### src/rtl/cache_ctrl.sv
// Controller for a direct-mapped, write-back, write-allocate cache: owns tag/valid/dirty state,
// sequences block write-back and fetch with memory, and strobes an external data array.
module cache_ctrl #(
  parameter int ADDR_W      = 10,
  parameter int NUM_LINES   = 4,
  parameter int BLOCK_WORDS = 4,
  parameter int CNT_W       = 16,
  localparam int IDX_W      = $clog2(NUM_LINES),
  localparam int OFF_W      = 2 + $clog2(BLOCK_WORDS),
  localparam int TAG_W      = ADDR_W - OFF_W - IDX_W
) (
  input  logic              clk,
  input  logic              rst_n,
  input  logic              cpu_req,
  input  logic              cpu_we,
  input  logic [ADDR_W-1:0] cpu_addr,
  output logic              cpu_ready,
  output logic              mem_req,
  output logic              mem_we,
  output logic [ADDR_W-1:0] mem_addr,
  input  logic              mem_ready,
  output logic [IDX_W-1:0]  arr_index,
  output logic [OFF_W-3:0]  arr_word,
  output logic              arr_we_word,
  output logic              arr_fill,
  output logic [CNT_W-1:0]  hit_cnt,
  output logic [CNT_W-1:0]  miss_cnt
);

  typedef enum logic [1:0] {IDLE, COMPARE, WRITEBACK, ALLOCATE} state_t;

  state_t               state_q, state_d;
  logic [ADDR_W-1:0]    addr_q, addr_d;
  logic                 we_q, we_d;
  logic                 from_alloc_q, from_alloc_d;
  logic                 mem_req_q, mem_req_d;
  logic                 mem_we_q, mem_we_d;
  logic [ADDR_W-1:0]    mem_addr_q, mem_addr_d;
  logic [NUM_LINES-1:0] valid_q, valid_d;
  logic [NUM_LINES-1:0] dirty_q, dirty_d;
  logic [TAG_W-1:0]     tag_q [NUM_LINES];
  logic [TAG_W-1:0]     tag_d [NUM_LINES];
  logic [CNT_W-1:0]     hit_cnt_q, hit_cnt_d;
  logic [CNT_W-1:0]     miss_cnt_q, miss_cnt_d;

  logic [TAG_W-1:0]     req_tag;
  logic [IDX_W-1:0]     req_idx;
  logic [OFF_W-3:0]     req_word;
  logic [TAG_W-1:0]     line_tag;
  logic                 hit;

  assign req_tag  = addr_q[ADDR_W-1:OFF_W+IDX_W];
  assign req_idx  = addr_q[OFF_W+IDX_W-1:OFF_W];
  assign req_word = addr_q[OFF_W-1:2];
  assign line_tag = tag_q[req_idx];
  assign hit      = valid_q[req_idx] && (line_tag == req_tag);

  assign mem_req   = mem_req_q;
  assign mem_we    = mem_we_q;
  assign mem_addr  = mem_addr_q;
  assign arr_index = req_idx;
  assign arr_word  = req_word;
  assign hit_cnt   = hit_cnt_q;
  assign miss_cnt  = miss_cnt_q;

  always_comb begin
    state_d      = state_q;
    addr_d       = addr_q;
    we_d         = we_q;
    from_alloc_d = from_alloc_q;
    mem_req_d    = mem_req_q;
    mem_we_d     = mem_we_q;
    mem_addr_d   = mem_addr_q;
    valid_d      = valid_q;
    dirty_d      = dirty_q;
    tag_d        = tag_q;
    hit_cnt_d    = hit_cnt_q;
    miss_cnt_d   = miss_cnt_q;
    cpu_ready    = 1'b0;
    arr_we_word  = 1'b0;
    arr_fill     = 1'b0;

    case (state_q)
      IDLE: begin
        if (cpu_req) begin
          addr_d       = cpu_addr;
          we_d         = cpu_we;
          from_alloc_d = 1'b0;
          state_d      = COMPARE;
        end
      end
      COMPARE: begin
        if (hit) begin
          cpu_ready = 1'b1;
          if (we_q) begin
            arr_we_word      = 1'b1;
            dirty_d[req_idx] = 1'b1;
          end
          // The re-compare after a fill completes a miss; it is not a hit of its own.
          if (!from_alloc_q && (hit_cnt_q != {CNT_W{1'b1}})) begin
            hit_cnt_d = hit_cnt_q + 1'b1;
          end
          state_d = IDLE;
        end else begin
          if (miss_cnt_q != {CNT_W{1'b1}}) begin
            miss_cnt_d = miss_cnt_q + 1'b1;
          end
          mem_req_d = 1'b1;
          if (valid_q[req_idx] && dirty_q[req_idx]) begin
            mem_we_d   = 1'b1;
            mem_addr_d = {line_tag, req_idx, {OFF_W{1'b0}}};
            state_d    = WRITEBACK;
          end else begin
            mem_we_d   = 1'b0;
            mem_addr_d = {req_tag, req_idx, {OFF_W{1'b0}}};
            state_d    = ALLOCATE;
          end
        end
      end
      WRITEBACK: begin
        if (mem_ready) begin
          dirty_d[req_idx] = 1'b0;
          mem_we_d         = 1'b0;
          mem_addr_d       = {req_tag, req_idx, {OFF_W{1'b0}}};
          state_d          = ALLOCATE;
        end
      end
      ALLOCATE: begin
        if (mem_ready) begin
          arr_fill         = 1'b1;
          valid_d[req_idx] = 1'b1;
          dirty_d[req_idx] = 1'b0;
          tag_d[req_idx]   = req_tag;
          mem_req_d        = 1'b0;
          from_alloc_d     = 1'b1;
          state_d          = COMPARE;
        end
      end
      default: state_d = IDLE;
    endcase
  end

  always_ff @(posedge clk or negedge rst_n) begin
    if (!rst_n) begin
      state_q      <= IDLE;
      addr_q       <= '0;
      we_q         <= 1'b0;
      from_alloc_q <= 1'b0;
      mem_req_q    <= 1'b0;
      mem_we_q     <= 1'b0;
      mem_addr_q   <= '0;
      valid_q      <= '0;
      dirty_q      <= '0;
      for (int i = 0; i < NUM_LINES; i++) tag_q[i] <= '0;
      hit_cnt_q    <= '0;
      miss_cnt_q   <= '0;
    end else begin
      state_q      <= state_d;
      addr_q       <= addr_d;
      we_q         <= we_d;
      from_alloc_q <= from_alloc_d;
      mem_req_q    <= mem_req_d;
      mem_we_q     <= mem_we_d;
      mem_addr_q   <= mem_addr_d;
      valid_q      <= valid_d;
      dirty_q      <= dirty_d;
      tag_q        <= tag_d;
      hit_cnt_q    <= hit_cnt_d;
      miss_cnt_q   <= miss_cnt_d;
    end
  end

endmodule

### config.mk
export PLATFORM = asap7
export DESIGN_NAME = cache_ctrl
export DESIGN_NICKNAME = d
export VERILOG_FILES = /design/src/rtl/cache_ctrl.sv
export SDC_FILE = /design/constraint.sdc
export NUM_CORES = 1
export LEC_CHECK = 0
export BUFFER_PORTS_ARGS = -buffer_cell BUFx2_ASAP7_75t_R
export CELL_PAD_IN_SITES_DETAIL_PLACEMENT = 1
export CELL_PAD_IN_SITES_GLOBAL_PLACEMENT = 1
export CORE_UTILIZATION = 50
export CORNER = WC
export CTS_CLUSTER_DIAMETER = 25
export CTS_CLUSTER_SIZE = 20
export DETAILED_ROUTE_END_ITERATION = 8
export PLACE_DENSITY_LB_ADDON = 0.1
export SYNTH_ARGS = -nofsm -noshare
export SYNTH_HDL_FRONTEND = slang
export SYNTH_SLANG_ARGS = --single-unit
### constraint.sdc
# times in ps, capacitances in fF
create_clock -name clk -period 790 [get_ports clk]
set_input_delay 158 -clock clk [delete_from_list [all_inputs] [get_ports clk]]
set_output_delay 158 -clock clk [all_outputs]
set_load 5 [all_outputs]
Word-level counts from Yosys, hierarchy flattened:

Cells that the tools add are included.

* word-level logic and storage cells: 103
* output and inout bits: 51
* register bits after elaboration: 82

* reduce and logical (&&, ||, !) cells: 21
* add/subtract/negate cells: 2
* order comparisons: 4
* mux-type cells: 42
* bitwise logic cells: 6
* equal/unequal tests: 13

Operator list (count)
* adder 16 x 1 -> 16 bit, second input constant: 2
* != test 16 bit, second input constant: 2
* 2-to-1 mux 10 bit: 3
* 2-to-1 mux 4 bit: 6
* one-hot mux 10 bit (2 select lines): 1
* AND reduction 3 bit: 6
* 2-to-1 mux 1 bit: 17
* bitwise mux 16 bit: 1
* != test 2 bit, second input constant: 6
* binary-select mux 4 bit (select 2 bit): 1
* demux 4 bit (select 2 bit): 1
* 2-to-1 mux 2 bit: 4
* OR 4 bit: 2
* one-hot mux 2 bit (4 select lines): 1
* one-hot mux 4 bit (2 select lines): 1
* nonzero test 2 bit: 4
* one-hot mux 1 bit (2 select lines): 3
* logical AND 1 bit: 5
* bitwise AND 4 bit: 1
* binary-select mux 1 bit (select 2 bit): 2
* equality test 2 bit, second input constant: 2
* equality test 4 bit: 1
* inverter 4 bit: 1
* AND reduction 2 bit: 2
* 13 further kinds: 13

Logic depth before layout (Yosys ltp):

Gate-level depths: netlist of the first run.

* depth in word-level cells: 8
* mapped depth: 10
* depth with buffers taken out: 7

Worst setup path before layout of the first run:

Ideal clock, no wire load.

* path type: reg2out
* start: reg addr_q[4]
* end: out arr_we_word
* arrival time: 469.6 ps
* cell stages (with the launch flop): 8
* buffers on the path: 2
* slack: 162.4 ps
* cell sequence: DFFASRHQNx1 BUFx2 OA211x2 OR3x1 AO21x1 NOR3x1 BUFx2 AND3x1

* word-level cells in the longest chain between the ends: 8

RTL lines
* from (decl): line 33 `logic [ADDR_W-1:0] addr_q, addr_d;`
* from (signal assigned): line 159 `addr_q <= addr_d;`
* inverter 2 -> 3 bit (implied by the code): line 55 `assign line_tag = tag_q[req_idx];`
* binary-select mux 4 bit (select 2 bit): line 55
* 2-to-1 mux 4 bit (implied by the code) (2 in series): line 55
* equality test 4 bit: line 56 `assign hit = valid_q[req_idx] && (line_tag == req_tag);`
* logical AND 1 bit *: line 56
* 2-to-1 mux 1 bit *: line 93 `if (hit) begin`
* 2-to-1 mux 1 bit *: line 83 `case (state_q)`
* to (decl): line 24 `output logic arr_we_word,`

Mark *: on every way between the ends. The rest lies on a longest branch, timed or not. The select of a mux whose other input is x is not followed.

Worst setup path in the final report of the first run:

Same ends and word-level chain as after synthesis.

==> results.toml, run 1 <==
[outcome]
status = "finished, final reports clean"

[job]
drv_cap = 0

[place]
gp_congestion = 0.529
dp_hpwl_um = 851
io_buffers = 59
placed_area_um2 = 68.5

[finish]
n_antenna_cell = 0
nFillCells = 892
final_area_um2 = 70.5
area_growth_pct = 16.1
drive_above_1_share = 0.280
num-nets-final = 556

[synth]
ys_seq_area_frac = 0.475
synth_flop_cell = "DFFASRHQNx1"
synthDistinctLibCells = 36
synth_comb_area_leader = "simple AND/OR/NAND/NOR gates"
synth_adder_area_share = 0
synth_top_area_frac = 0.475
synth_seq_cells = 76
synth-compound-area-share = 0.147
avgSynthCellArea_um2 = 0.145
yosys_warnings = 1
synthSimpleGateAreaFrac = 0.209
syn_inst = 420
yosysTopAreaCell = "DFFASRHQNx1"
async_flop_share = 1.00
synth_area_leaders = "DFFASRHQNx1, NAND2x1, XNOR2x2"
syn_area_um2 = 60.7
synth-xor-area-share = 0.0766

[grt]
grt-busiest-layer = "M2"
grt_util_m4 = 0.0208
use_m3 = 0.187
grt_pass1_vias = 4120
grt_max_degree = 49
overflow = 0
grt_pass1_wl_mm = 1.92
track_usage = 0.0874
grt_util_m2 = 0.192

[setup_path]
required_ps = 632
cp-start-kind = "flip-flop"
cp_max_fo = 29
worstPathArrival_ps = 603
crit_type = "flip-flop to primary output"
crit_path_end_kind = "primary output"

[clock_tree]
cts_buffers = 9
clkLatencyLatePin_ps = 91
ctsHoldBuffers = 0
cts_setup_buffers = 0
cts_resized = 0
cts-root-buf = "BUFx4"
htreeDepth = 3
cts.sinks = 76
path_clk_slew_ps = 35
clock_path_buffers = 2
tritoncts = "done"

[detailed_routing]
vias = 4130
wl_m2_um = 432
drcViolationCount = 0
first_pass_iters = 3
routed_wl_mm = 1.16
ant_nets = 0
vias_per_cell = 6.60
wl_m4_um = 86
routedWlPerCell_um = 1.86
first_iter_violations = 89
route.m3.wl_um = 611

[die]
die_h_um = 13.0
num_rows = 40
dieArea_um2 = 169
ios = 66
start_util = 0.513
core-area_um2 = 118
die_w_um = 13.0

[timing]
finalCritPeriodShare = 0.963
skew_ps = 6.39
max_freq_ghz = 1.31
slew_violations = 0
slew_headroom = 0.191
hold_viol = 0
worst_slew_pin_slew_ps = 259
finalCriticalPeriod_ps = 761
setup_viol = 0
rsz0062_at_grt = "false"
whs_ps = 82.0
tns_ps = 0

[worst_hold_path]
hp-class = "flip-flop to flip-flop"

[power_and_ir_drop]
power.density_mw_per_mm2 = 5640
leakagePower_uw = 0.686
vdd_drop_max_mv = 2.23
[placed cells by master (no fill, tap or decap), types with 2 or more instances in the layout]
cell type / instances
BUFx3: 3
AOI21x1: 8
OA21x2: 14
BUFx4: 9
DFFASRHQNx1: 76
TIELOx1: 4
AO221x1: 2
OAI21x1: 15
OA211x2: 18
OR2x2: 4
BUFx2: 61
AO21x1: 22
AND2x2: 8
NAND2x1: 36
XNOR2x1: 11
TIEHIx1: 76
OR4x2: 2
OR4x1: 16
XNOR2x2: 17
BUFx8: 3
OR3x1: 31
OR3x2: 2
INVx3: 3
AND3x1: 7
NOR2x1: 17
OR5x1: 7
BUFx10: 2
INVx1: 62
[sequential cells by signal (all words and copies together) (netlist names)]
name	cells
hit_cnt	16
miss_cnt	16
tag_q	16
addr_q	8
mem_addr	6
dirty_q	4
valid_q	4
state_q	2
from_alloc_q	1
mem_req	1
mem_we	1
we_q	1
[worst max-delay path, stage by stage, from the launching register on]
cell and delay (ps):
DFFASRHQNx1 109, BUFx3 82, NAND2x1 24, OA211x2 65, OR3x1 47, AO22x2 50, NOR3x1 33, AND3x1 46
BUFx2 45
[worst paths after layout]
kind | start | to | slack [ps] | depth (start not counted)
worst max-delay path | addr_q[4]$_DFFE_PN0P_ | arr_we_word | 29 | 8
worst min-delay path | valid_q[1]$_DFFE_PN0P_ | valid_q[1]$_DFFE_PN0P_ | 82 | 1
worst max register to register | addr_q[4]$_DFFE_PN0P_ | miss_cnt[2]$_DFFE_PN0P_ | 142 | 9
worst min register to register | valid_q[1]$_DFFE_PN0P_ | valid_q[1]$_DFFE_PN0P_ | 82 | 1
max in group asynchronous | rst_n | dirty_q[2]$_DFFE_PN0P_ | 514 | 2
min in group asynchronous | rst_n | tag_q[10]$_DFFE_PN0P_ | 100 | 1
[metrics by stage]
step,instances,util,total power [uW],setup slack (ps)
after floorplan,498,-,310,162
after global placement,610,0.578,331,145
after detailed placement,610,0.578,335,135
after CTS,626,0.595,400,28.9
after global routing,626,0.595,414,3.84
final,626,0.595,397,29.4
[synthesized netlist by cell type, drive strengths merged (2+ instances only)]
cell,number
DFFASRHQN,76
INV,64
NAND2,36
OR3,34
BUF,32
XNOR2,28
AO21,22
OA211,18
OR4,18
NOR2,17
OAI21,15
OA21,14
AND2,9
AOI21,8
OR5,8
AND3,7
OR2,5
AO221,2
[logic make-up after synthesis]
family	after synthesis
xor+xnor	28
compound gates	82
other cells	2
simple gates	136
buf+inv	96
flops	76
[power breakdown]
| part | switching, uW | internal, uW |
|---|---|---|
| clock network | 29.8 | 35.1 |
| registers | 24.2 | 111 |
| logic | 111 | 85.1 |
| total | 165 | 231 |
[metal layers]
layer,share of wire,up-vias
M4,0.074,46
M7,0,-
M6,0,0
M1,-,1519
M2,0.37,2361
M3,0.52,204
M5,0.030,0
[final cells by class]
class / count / area [um^2] / area share
Clock buffer: 14 / 1.85 / 0.0263
Tie cell: 80 / 3.50 / 0.0496
Timing Repair Buffer: 64 / 4.71 / 0.0668
Sequential cell: 76 / 28.8 / 0.409
Tap cell: 80 / 2.33 / 0.0331
Multi-Input combinational cell: 246 / 26.3 / 0.373
Inverter: 64 / 2.84 / 0.0403
Clock inverter: 2 / 0.146 / 0.00207
No activity file was read; power rests on OpenSTA's default activity.
==> run 2: changes to the inputs <==
--- a/config.mk
+++ b/config.mk
@@ -6,9 +6,9 @@
 export NUM_CORES = 1
 export LEC_CHECK = 0
 export BUFFER_PORTS_ARGS = -buffer_cell BUFx2_ASAP7_75t_R
-export CELL_PAD_IN_SITES_DETAIL_PLACEMENT = 1
-export CELL_PAD_IN_SITES_GLOBAL_PLACEMENT = 1
-export CORE_UTILIZATION = 50
+export CELL_PAD_IN_SITES_DETAIL_PLACEMENT = 2
+export CELL_PAD_IN_SITES_GLOBAL_PLACEMENT = 2
+export CORE_UTILIZATION = 42
 export CORNER = WC
 export CTS_CLUSTER_DIAMETER = 25
 export CTS_CLUSTER_SIZE = 20
==> results.toml, run 2 (synthesized netlist as in run 1, its figures left out) <==
[clock_tree]
cts_resized = 0
cts_setup_buffers = 0
cts_buffers = 9
tritoncts = "done"
htreeDepth = 3
clock_path_buffers = 2
path_clk_slew_ps = 37
cts-root-buf = "BUFx4"
ctsHoldBuffers = 0
clkLatencyLatePin_ps = 94
cts.sinks = 76

[outcome]
status = "finished, final reports clean"

[die]
core-area_um2 = 142
die_h_um = 14.0
num_rows = 44
dieArea_um2 = 197
start_util = 0.426
ios = 66
die_w_um = 14.0

[power_and_ir_drop]
power.density_mw_per_mm2 = 5530
leakagePower_uw = 0.678
p_comb_frac = 0.513
sw_frac_of_total = 0.436
switchingPower_uw = 169
p_clk_frac = 0.140
seqPwrFrac = 0.347
vdd_drop_max_mv = 1.64
p_int_uw = 219

[detailed_routing]
routedWlPerCell_um = 2.00
first_pass_iters = 3
vias = 4136
ant_nets = 0
wl_m2_um = 494
wl_m4_um = 64
drcViolationCount = 0
routed_wl_mm = 1.27
vias_per_cell = 6.51
first_iter_violations = 114
route.m3.wl_um = 671

[worst_hold_path]
whs_path_depth = 1
hp-class = "flip-flop to flip-flop"

[grt]
grt_util_m2 = 0.179
use_m3 = 0.177
grt_max_degree = 53
grt_util_m4 = 0.0213
track_usage = 0.0833
overflow = 0
grt_pass1_wl_mm = 2.08
grt_pass1_vias = 4125
grt-busiest-layer = "M2"

[timing]
rsz0062_at_grt = "false"
slew_headroom = 0.173
tns_ps = 0
setup_viol = 0
worst_slew_pin_slew_ps = 265
hold_viol = 0
skew_ps = 6.25
finalCritPeriodShare = 0.950
finalCriticalPeriod_ps = 751
slew_violations = 0
max_freq_ghz = 1.33

[setup_path]
worstPathArrival_ps = 593
crit_path_end_kind = "primary output"
required_ps = 632
crit_type = "flip-flop to primary output"
ff2ff_path_depth = 8
regToRegSetupSlack_ps = 173
cp_max_fo = 10
cp-start-kind = "flip-flop"

[place]
io_buffers = 59
dp_cells = 619
dp_hpwl_um = 925
placed_area_um2 = 68.8
gp_congestion = 0.521

[finish]
nFillCells = 982
final_cells = 635
final_core_util = 0.494
area_growth_pct = 15.9
final_area_um2 = 70.3
num-nets-final = 557
final_cell_mix = "DFFASRHQNx1, TIEHIx1, INVx1, BUFx2, NAND2x1"
regArea_um2 = 28.8
multi_input_area_um2 = 26.3
drive_above_1_share = 0.282
n_antenna_cell = 0

[job]
drv_cap = 0
run 2: final timing paths:
kind,startpoint,endpoint
worst max register to register,addr_q[5]$_DFFE_PN0P_,miss_cnt[2]$_DFFE_PN0P_
max in group asynchronous,rst_n,hit_cnt[13]$_DFFE_PN0P_
worst min register to register,valid_q[3]$_DFFE_PN0P_,valid_q[3]$_DFFE_PN0P_
worst min-delay path,valid_q[3]$_DFFE_PN0P_,valid_q[3]$_DFFE_PN0P_
min in group asynchronous,rst_n,hit_cnt[7]$_DFFE_PN0P_
worst max-delay path,addr_q[5]$_DFFE_PN0P_,arr_we_word
run 2: final cells by class:
class	count	share of cell area
tie cells	80	0.0497
repair buffers	65	0.0680
clock inverters	6	0.00663
well taps	88	0.0365
clock buffers	10	0.0155
inverters	64	0.0404
flip-flops and latches	76	0.410
multi-input cells	246	0.374
run 2: stage by stage:
step | total power (uW) | hold WS (ps) | setup slack [ps]
after floorplan | 310 | 78.2 | 162
after global placement | 333 | 82.1 | 150
after detailed placement | 337 | 81.7 | 145
after CTS | 391 | 82.0 | 34.9
after global routing | 406 | 79.9 | 9.60
final | 389 | 81.6 | 39.3
run 2: worst max-delay path: stages (launching register included):
cell	delay, ps
DFFASRHQNx1	147
INVx3	50
OA211x2	78
OR3x1	47
AO22x2	50
NOR3x1	33
AND3x1	45
BUFx2	44
run 2: metal layers:
metal  vias up  part of all wire
M5           0             0.028
M4          48             0.051
M7           -                 0
M6           0                 0
M1        1521                 -
M2        2409              0.39
M3         158              0.53
run 2: power by group through the flow:
stage | Sequential, uW | Combinational [uW] | Clock (uW)
final | 135 | 199 | 54.5
after floorplan | 130 | 180 | 0
after CTS | 135 | 201 | 55.6
after global placement | 137 | 197 | 0
after global routing | 137 | 210 | 58.4
after detailed placement | 137 | 200 | 0
==> run 3: changes to the inputs <==
--- a/config.mk
+++ b/config.mk
@@ -6,8 +6,10 @@
 export NUM_CORES = 1
 export LEC_CHECK = 0
 export BUFFER_PORTS_ARGS = -buffer_cell BUFx2_ASAP7_75t_R
+export CAP_MARGIN = 20
 export CELL_PAD_IN_SITES_DETAIL_PLACEMENT = 2
 export CELL_PAD_IN_SITES_GLOBAL_PLACEMENT = 2
+export CORE_ASPECT_RATIO = 1.4
 export CORE_UTILIZATION = 42
 export CORNER = WC
 export CTS_CLUSTER_DIAMETER = 25
==> results.toml, run 3 (synthesized netlist as in run 1, its figures left out) <==
[outcome]
status = "finished, final reports clean"

[setup_path]
cp_max_fo = 29
slowest_stage = "DFFASRHQNx1"
required_ps = 632
crit_type = "flip-flop to primary output"
cpPeakStageDelay_ps = 106
r2r-end = "miss_cnt[2]$_DFFE_PN0P_"
worstPathArrival_ps = 599
regToRegSetupSlack_ps = 150
cp-start-kind = "flip-flop"
ff2ff_path_depth = 9
r2r_start = "addr_q[4]$_DFFE_PN0P_"
cp_cell_sequence = "BUFx3 -> NAND2x1 -> OA211x2 -> OR3x1 -> AO22x2 -> NOR3x1 -> AND3x1 -> BUFx2"
crit_path_end_kind = "primary output"

[detailed_routing]
routed_wl_mm = 1.33
ant_nets = 0
routedWlPerCell_um = 2.05
drcViolationCount = 0
first_pass_iters = 3
first_iter_violations = 76
vias = 4092
vias_per_cell = 6.31

[power_and_ir_drop]
p_int_uw = 229
power.density_mw_per_mm2 = 5590
vdd_drop_max_mv = 1.27
switchingPower_uw = 167
p_clk_frac = 0.155
leakagePower_uw = 0.682
sw_frac_of_total = 0.420
seqPwrFrac = 0.343
p_comb_frac = 0.502

[die]
num_rows = 52
ios = 66
die_h_um = 16.2
dieArea_um2 = 197
start_util = 0.428
core-area_um2 = 142
die_w_um = 12.2

[clock_tree]
tritoncts = "done"
htreeDepth = 3
cts.sinks = 76
cts_setup_buffers = 0
ctsHoldBuffers = 0
cts-root-buf = "BUFx4"
clock_path_buffers = 2
path_clk_slew_ps = 34
clkLatencyLatePin_ps = 91
cts_buffers = 9
cts_resized = 0

[finish]
multi_input_area_um2 = 26.3
drive_above_1_share = 0.278
num-nets-final = 556
area_growth_pct = 16.9
regArea_um2 = 28.8
nFillCells = 949
final_cell_mix = "DFFASRHQNx1, TIEHIx1, INVx1, BUFx2, NAND2x1"
final_area_um2 = 71.0
n_antenna_cell = 0
final_cells = 648

[grt]
track_usage = 0.0850
grt_max_degree = 47
overflow = 0
grt_pass1_wl_mm = 2.15
grt_pass1_vias = 4171

[timing]
hold_viol = 0
finalCritPeriodShare = 0.958
slew_violations = 0
skew_ps = 5.63
worst_slew_pin_slew_ps = 261
rsz0062_at_grt = "false"
slew_headroom = 0.183
setup_viol = 0
finalCriticalPeriod_ps = 757
tns_ps = 0
max_freq_ghz = 1.32

[place]
io_buffers = 59
dp_hpwl_um = 996
gp_congestion = 0.510
dp_cells = 634
placed_area_um2 = 69.2

[job]
drv_cap = 0

[worst_hold_path]
hp-class = "input pin to asynchronous set/reset pin"
-- run 3: how the worst max path moves through the flow --
stage	from	to	slack (ps)	cells past startpoint
floorplan	addr_q[4]$_DFFE_PN0P_	arr_we_word	162	7
global placement	addr_q[4]$_DFFE_PN0P_	arr_we_word	141	8
detailed placement	addr_q[4]$_DFFE_PN0P_	arr_we_word	138	8
CTS	addr_q[4]$_DFFE_PN0P_	arr_we_word	29	8
global route	addr_q[4]$_DFFE_PN0P_	arr_we_word	3	8
finish	addr_q[4]$_DFFE_PN0P_	arr_we_word	33	8
-- run 3: layout make-up --
| type | instances | share of cell area |
|---|---|---|
| multi-input cells | 246 | 0.370 |
| inverters | 64 | 0.0401 |
| well taps | 104 | 0.0427 |
| repair buffers | 64 | 0.0664 |
| flip-flops and latches | 76 | 0.406 |
| tie cells | 80 | 0.0493 |
| clock buffers | 14 | 0.0251 |
-- run 3: stage by stage --
step / total power, uW / hold slack (ps) / worst slack, ps / util
after floorplan: 310 / 78.2 / 162 / -
after global placement: 333 / 81.3 / 141 / 0.488
after detailed placement: 338 / 81.0 / 138 / 0.488
after CTS: 399 / 78.5 / 28.7 / 0.501
after global routing: 413 / 73.4 / 2.65 / 0.501
final: 396 / 79.0 / 33.3 / 0.501
-- run 3: critical path, delay by kind of cell (launching register included) --
kind	cells	cell delay, ps
DFF	1	106
and+or+nand+nor	4	149
AOI/OAI and AO/OA	2	114
buffers and inverters	2	130
-- run 3: routing by layer --
layer,vias up,wire (um),track usage
M7,-,0,0
M6,0,0,0
M5,0,42,0.0235
M4,44,58,0.0212
M3,151,749,0.195
M2,2377,477,0.171
M1,1520,-,-
-- run 3: power by group through the flow --
stage               logic, uW  registers, uW  clock network (uW)
floorplan                 180            130                   0
global placement          196            137                   0
detailed placement        200            138                   0
CTS                       201            136                62.3
global route              210            138                64.8
finish                    199            136                61.4
